--- config.mk ---
export PLATFORM = asap7
export DESIGN_NAME = sel_mem_seq
export DESIGN_NICKNAME = d
export VERILOG_FILES = /design/src/rtl/sel_mem_seq.sv
export SDC_FILE = /design/constraint.sdc
export NUM_CORES = 1
export LEC_CHECK = 0
export BUFFER_PORTS_ARGS = -buffer_cell BUFx2_ASAP7_75t_R
export CAP_MARGIN = 15
export CORE_MARGIN = 1
export CORE_UTILIZATION = 55
export CORNER = BC
export DETAILED_ROUTE_END_ITERATION = 16
export GPL_TIMING_DRIVEN = 0
export PLACE_DENSITY = 0.78
export REMOVE_ABC_BUFFERS = 1
export SLEW_MARGIN = 25
export SYNTH_ARGS = -nofsm -noshare
export SYNTH_HDL_FRONTEND = slang
export SYNTH_SLANG_ARGS = --single-unit
export TNS_END_PERCENT = 100
--- constraint.sdc ---
# times in ps, capacitances in fF
create_clock -name clk -period 270 [get_ports clk]
set_input_delay 13.5 -clock clk [delete_from_list [all_inputs] [get_ports clk]]
set_output_delay 13.5 -clock clk [all_outputs]
set_load 5 [all_outputs]
--- src/rtl/sel_mem_seq.sv ---
// sel_mem_seq: steps the memory selector through 0..NUM_SEL-1 with a programmable dwell,
// then parks it at 0 and pulses done.
module sel_mem_seq #(
    parameter int NUM_SEL = 10,
    parameter int DWELL_W = 8
) (
    input  logic               clk,
    input  logic               rst,
    input  logic               start,
    input  logic               abort,
    input  logic [DWELL_W-1:0] dwell,
    output logic [3:0]         sel_data,
    output logic               sel_en,
    output logic               busy,
    output logic               done
);
    typedef enum logic [1:0] {IDLE, LOAD, HOLD, DONE} state_t;
    state_t             r_state, w_state_n;
    logic [3:0]         r_idx, w_idx_n;
    logic [DWELL_W-1:0] r_cnt, w_cnt_n, r_dwell_q, w_dwell_q_n;
    logic               w_expire, w_last;
    always_ff @(posedge clk or posedge rst) begin
        if (rst) begin
            r_state   <= IDLE;
            r_idx     <= '0;
            r_cnt     <= '0;
            r_dwell_q <= DWELL_W'(1);
        end else begin
            r_state   <= w_state_n;
            r_idx     <= w_idx_n;
            r_cnt     <= w_cnt_n;
            r_dwell_q <= w_dwell_q_n;
        end
    end
    // a dwell of one expires straight out of LOAD; otherwise HOLD expires when cnt reaches 1
    assign w_expire = (r_state == LOAD && r_dwell_q == DWELL_W'(1)) ||
                      (r_state == HOLD && r_cnt == DWELL_W'(1));
    assign w_last   = r_idx == 4'(NUM_SEL - 1);
    always_comb begin
        w_state_n   = r_state;
        w_idx_n     = r_idx;
        w_cnt_n     = r_cnt;
        w_dwell_q_n = r_dwell_q;
        case (r_state)
            IDLE: if (start && !abort) begin
                w_state_n   = LOAD;
                w_idx_n     = '0;
                w_dwell_q_n = (dwell == '0) ? DWELL_W'(1) : dwell;
            end
            LOAD, HOLD: begin
                w_cnt_n = (r_state == LOAD) ? r_dwell_q - DWELL_W'(1) : r_cnt - DWELL_W'(1);
                if (abort) w_state_n = DONE;
                else if (w_expire) begin
                    w_state_n = w_last ? DONE : LOAD;
                    w_idx_n   = w_last ? r_idx : r_idx + 4'd1;
                end else w_state_n = HOLD;
            end
            default: w_state_n = IDLE;
        endcase
    end
    assign sel_en   = r_state == LOAD || r_state == DONE;
    assign sel_data = (r_state == LOAD || r_state == HOLD) ? r_idx : 4'd0;
    assign busy     = r_state != IDLE;
    assign done     = r_state == DONE;
endmodule

==> results of run 1 <==
per-layer routing:
metal  share of wire, %  up-vias  global-route usage, %
M7                    0        -                      0
M6                    0        0                      0
M5                  3.1        0                   2.26
M4                  7.8       15                   1.90
M3                   51       86                   15.8
M2                   38      882                   16.3
M1                    -      610                      -
path summary, 6_finish.rpt:
check	slack (ps)	startpoint	depth (start not counted)	end
worst max-delay path	46	r_state[0]	5	r_idx[3]
worst min-delay path	2	dwell[0]	4	r_dwell_q[0]
worst max register to register	46	r_state[0]	5	r_idx[3]
worst min register to register	55	r_dwell_q[0]	1	r_dwell_q[0]
max in group asynchronous	212	rst	2	r_dwell_q[0]
min in group asynchronous	9	rst	2	r_dwell_q[3]
final cells by class:
cell class	instances	area (µm²)
multi-input cells	111	11.8
fillers	201	11.5
flip-flops and latches	22	8.34
repair buffers	25	1.82
well taps	44	1.28
tie cells	22	0.962
inverters	14	0.627
clock buffers	3	0.219
metrics by stage:
step	power (mW)	setup WS, ps	area (µm²)	hold WS (ps)	std cells
floorplan	0.616	45.0	21.7	18.4	169
global placement	0.659	48.2	24.3	30.8	231
detailed placement	0.667	47.8	24.3	31.0	231
CTS	0.718	45.6	25.0	1.42	241
global route	0.742	35.8	25.0	0.627	241
finish	0.718	45.7	25.0	1.63	241
flip-flops by register name (all words and copies together) (netlist names):
register / count
r_cnt: 8
r_state: 2
r_idx: 4
r_dwell_q: 8
logic make-up (layout without fill, tap and decap cells):
group / Yosys count / after routing / share of synthesized area, %
compound gates: 38 / 38 / 19.9
xor+xnor: 10 / 10 / 7.55
buf+inv: 20 / 42 / 5.01
flops: 22 / 22 / 39.3
other cells: 1 / 22 / 0.206
simple gates: 63 / 63 / 28.1
power breakdown:
group | internal (mW) | switching [mW]
Clock | 0.0153 | 0.0358
Sequential | 0.195 | 0.0999
Combinational | 0.211 | 0.162
cells in the mapped netlist (all sizes together) (6+ instances only):
| library cell | instances | area, µm² |
|---|---|---|
| AND2 | 15 | 1.31 |
| XNOR2 | 8 | 1.28 |
| OR3 | 8 | 0.700 |
| DFFASRHQN | 22 | 8.34 |
| AND3 | 7 | 0.612 |
| OA21 | 10 | 1.02 |
| AND4 | 6 | 0.612 |
| INV | 14 | 0.627 |
| BUF | 6 | 0.437 |
| AO21 | 11 | 0.962 |
| NAND2 | 13 | 1.14 |
tightest hold or removal path: cells and delay by family:
family | cells | cell delay (ps)
AO/OA/AOI/OAI | 1 | 6
buffers and inverters | 2 | 15
AND/OR/NAND/NOR | 1 | 16
==> metrics.txt, run 1 <==
synth warn 1; Starting Density 58.1%; top cell family by delay on the critical path simple AND/OR/NAND/NOR gates; GRT overflow 0; worst path bufs/invs 1; Placer Congestion 0.493; status complete, no violations; Mapped Cells 154; Final #Nets 211; CORE AREA 36.6 µm²; CTS Hold Buffers Added 7; Post-CTS Setup Bufs 0; max cap viols 0; Post-Route Skew 4.13 ps; DRC viols 0; die width 8.21 µm; CP max stage delay 80 ps; ANT cells 0; die footprint 67.5 µm²; GRT Resource Usage Total 7.43%; Leak Pwr 12.9 nW; antenna viol nets, final 0; Rows 22; critical-path cell list NAND2x1 -> OR3x1 -> INVx1 -> AO21x1 -> AOI211x1; type of the worst setup path reg -> reg; slowest CP cell DFFASRHQNx1; Area Growth Syn to Fin 17.9%; crit path launch type register; critical path required time 293 ps; port bufs 18; Unique masters post-synth 26; vias in the first global route 1464; initial drt markers 26; Clock transition at path regs 25 ps; Post-Syn Area 21.2 µm²; syn avg cell area 0.138 µm²; Routed wire per std cell 1.61 µm; pwr/cell area 28700 nW/µm²; Resize count post-CTS 0; critical path capture point type register; Seq/Total Area, Yosys 39.3%; vias 1593; Final Critical Period 224 ps; TNS Setup 0 ps; Hold Vio Cnt, Final 0; Routed M2 length 146 µm; Ports 19; maximum clock path buffer count 2; DR vias/cell 6.61; RSZ-0062 raised after global routing false; DP HPWL 292 µm; final worst-path cycle share 83.1%; CP max FO 16; htree depth 1; most frequent cells in the layout BUFx2 (28), DFFASRHQNx1 (22), TIEHIx1 (22), AND2x2 (15); Final Max Slew Viols 0; max_slew headroom 56.6%; Worst Tran Pin Value 139 ps; CTS tree done; Max rail drop VDD 7.48 mV; Peak Freq 4.46 GHz; final core occ 68.5%; Async S/R FF share, synth 100%; HP Class in -> reg; CTS root buf BUFx2; number of CTS-inserted buffers 3; first-pass GRT wire length 652 µm; routed wl M4 30 µm; commonest non-fill, non-tap cell in the layout BUFx2; Final Routed Wirelength 387 µm; crit path DAT 247 ps; share of layout cells above drive strength 1 37.1%; Main synth FF type DFFASRHQNx1; clock sinks 22; post-synthesis register bit count 22; largest net degree at the start of global routing 23; setup violators final 0; WL M3 198 µm; Initial DRT Pass Iterations 3; Clock Latency Late Sink 36 ps; die height 8.21 µm
No activity file was read; power rests on OpenSTA's default activity.
==> run 2: changes to the inputs <==
- ABC_AREA: default -> 1
- clock period: 270 -> 220 ps (I/O delays scaled with it)
==> run 2 against run 1 <==
Critical path depth increased by 1. Cell area increased by 10%. Cell count increased by 17%. Critical path type unchanged.
==> metrics.txt, run 2 <==
Mapped Cells 178 (+16%); Compound-Gate Fraction of Synth Area 18.4% (-1.5 points); Unique masters post-synth 30 (+15%); vias in the first global route 1653 (+13%); largest net degree at the start of global routing 23 (unchanged); CORE AREA 39.6 µm² (+8.2%); Final Routed Wirelength 404 µm (+4.4%); antenna viol nets, final 0 (unchanged); DRC viols 0 (unchanged); Seq/Total Area, Yosys 36.7% (-2.5 points); post-route cell area 27.7 µm² (+10%); final core occ 69.9% (+1.4 points); XOR/XNOR Fraction of Synth Area 2.12% (-5.4 points); most frequent cells in the layout BUFx2 (38), NOR2x1 (32), NAND2x1 (23); Initial DRT Pass Iterations 2 (-1); GRT Resource Usage Total 7.87% (+0.44 points); Ports 19 (unchanged); Worst Tran Pin Value 138 ps (-1.19 ps); CTS tree done; RSZ-0062 raised after global routing false; Routed wire per std cell 1.44 µm (-10%); Post-Route Skew 2.86 ps (-1.27 ps); critical path required time 246 ps (-47 ps); Clock transition at path regs 28 ps (+3 ps); Hold Vio Cnt, Final 0 (unchanged); crit path DAT 237 ps (-11 ps); type of the worst setup path reg -> reg; Main synth FF type DFFASRHQNx1; Commonest cells post-synth NOR2x1 (32), NAND2x1 (23), DFFASRHQNx1 (22), INVx1 (22), AO21x1 (15); crit path launch type register; combinational power share 56.8% (+4.9 points); max cap viols 0 (unchanged); Final Critical Period 211 ps (-13.4 ps); share of layout cells above drive strength 1 26.8% (-10 points); status complete, no violations; count leader, synth NOR2x1; GRT overflow 0 (unchanged); DP HPWL 318 µm (+8.9%); htree depth 1 (unchanged); final worst-path cycle share 95.9% (+13 points); die height 8.43 µm (+2.6%); Adder-Cell Fraction of Synth Area 0% (unchanged); setup violators final 0 (unchanged); synth warn 1 (unchanged); initial drt markers 24 (-7.7%); Final Max Slew Viols 0 (unchanged); top cells by area, synth DFFASRHQNx1 (37%), NOR2x1 (12%), NAND2x1 (8.9%); port bufs 18 (unchanged); internal power 0.496 mW (+18%); post-synthesis register bit count 22 (unchanged); Rows 23 (+4.5%); DR vias/cell 5.83 (-12%); syn avg cell area 0.128 µm² (-7.5%); pwr/cell area 34900 nW/µm² (+22%); Post-CTS Setup Bufs 0 (unchanged); die width 8.43 µm (+2.6%); Post-Syn Area 22.7 µm² (+6.9%); Clock Latency Late Sink 36 ps (about the same); Max rail drop VDD 10.3 mV (+37%); first-pass GRT wire length 704 µm (+8.0%); Yosys top cell area share 36.7% (-2.5 points); Seq pwr share 34.2% (-6.8 points); max_slew headroom 57.0% (+0.37 points); die footprint 71.0 µm² (+5.2%); top flop regs r_cnt x8, r_dwell_q x8, r_idx x4; Peak Freq 4.74 GHz (+6.3%); CP max FO 16 (unchanged); Psw 0.470 mW (+58%); Switching Fraction 48.7% (+7.2 points); Leak Pwr 13.9 nW (+7.2%); ANT cells 0 (unchanged); clock power share 8.9% (+1.8 points); dpl cell area 26.0 µm² (+7.0%); vias 1637 (+2.8%); maximum clock path buffer count 2 (unchanged); cell accounting for the most synthesized area DFFASRHQNx1; Starting Density 57.4% (-0.69 points); Final #Nets 248 (+18%); commonest non-fill, non-tap cell in the layout BUFx2; Async S/R FF share, synth 100% (unchanged); critical path capture point type register; largest family of logic cells by synthesized area simple AND/OR/NAND/NOR gates; number of CTS-inserted buffers 3 (unchanged); Placer Congestion 0.493 (about the same); CTS root buf BUFx2; HP Class in -> async; Area Growth Syn to Fin 21.8%; clock sinks 22 (unchanged); Simple-Gate Fraction of Synth Area 35.6% (+7.5 points)
-- run 2: cell types whose count changed after synthesis, moves of 5 or more --
cell	delta
NAND2x1	+10
AOI21x1	+5
OA21x2	-8
NOR2x1	+29
OAI21x1	+9
AND4x1	-5
INVx1	+9
AND2x2	-9
BUFx2	-5
XNOR2x2	-7
OR3x1	-7
-- run 2: layer usage --
layer | global-route usage (%) | up-vias | wire [µm]
M7 | 0 | - | 0
M6 | 0 | 0 | 0
M5 | 2.39 | 0 | 11
M4 | 1.68 | 12 | 20
M3 | 17.6 | 57 | 218
M2 | 16.5 | 911 | 153
M1 | - | 657 | -
-- run 2: path summary, 6_finish.rpt --
path	from	cells after the start	to	slack, ps
max in group asynchronous	rst	2	r_dwell_q[0]	167
worst max register to register	r_state[0]	6	r_idx[1]	9
min in group clk	abort	4	r_state[0]	9
worst min register to register	r_idx[3]	1	r_idx[3]	44
worst max-delay path	r_state[0]	6	r_idx[1]	9
worst min-delay path	rst	2	r_idx[3]	3
-- run 2: area by class of cell --
class,instances,area (µm²)
Tie cell,22,0.962
Inverter,26,1.33
Clock buffer,4,0.394
Timing Repair Buffer,35,2.55
Multi-Input combinational cell,126,12.8
Sequential cell,22,8.34
Tap cell,46,1.34
Fill cell,214,11.9
-- run 2: cell families after synthesis --
family                 Yosys count
other                            1
AND/OR/NAND/NOR                 84
buffers and inverters           29
XOR/XNOR                         3
flip-flops                      22
AO/OA/AOI/OAI                   39
-- run 2: repair_timing --
action	CTS	global route
setup endpoints to repair	1	0
resized for setup	1	0
hold endpoints to repair	8	0
hold buffers	17	0
-- run 2: worst max-delay path: stages, from the launching register on --
cell and delay (ps):
DFFASRHQNx1 66, AND2x2 25, AND3x2 43, NOR2x2 19
AOI21x1 25, NAND2x1 11, NAND2x1 9
-- run 2: per-stage QoR --
step	std cells	setup TNS [ps]	hold slack [ps]	setup WS (ps)	power [mW]
floorplan	196	0	13.9	3.44	0.807
global placement	260	-9.74	26.6	-9.74	0.863
detailed placement	260	-12.9	27.0	-12.9	0.873
CTS	281	0	4.36	9.39	0.967
global route	281	0	6.00	3.12	0.999
finish	281	0	3.04	9.08	0.965
-- run 2: power by group through the flow --
stage | sequential (mW) | clock [mW] | combinational (mW)
after CTS | 0.332 | 0.0873 | 0.548
after floorplan | 0.325 | 0 | 0.482
after global placement | 0.334 | 0 | 0.529
after detailed placement | 0.336 | 0 | 0.536
after global routing | 0.337 | 0.0913 | 0.571
final | 0.331 | 0.0859 | 0.549
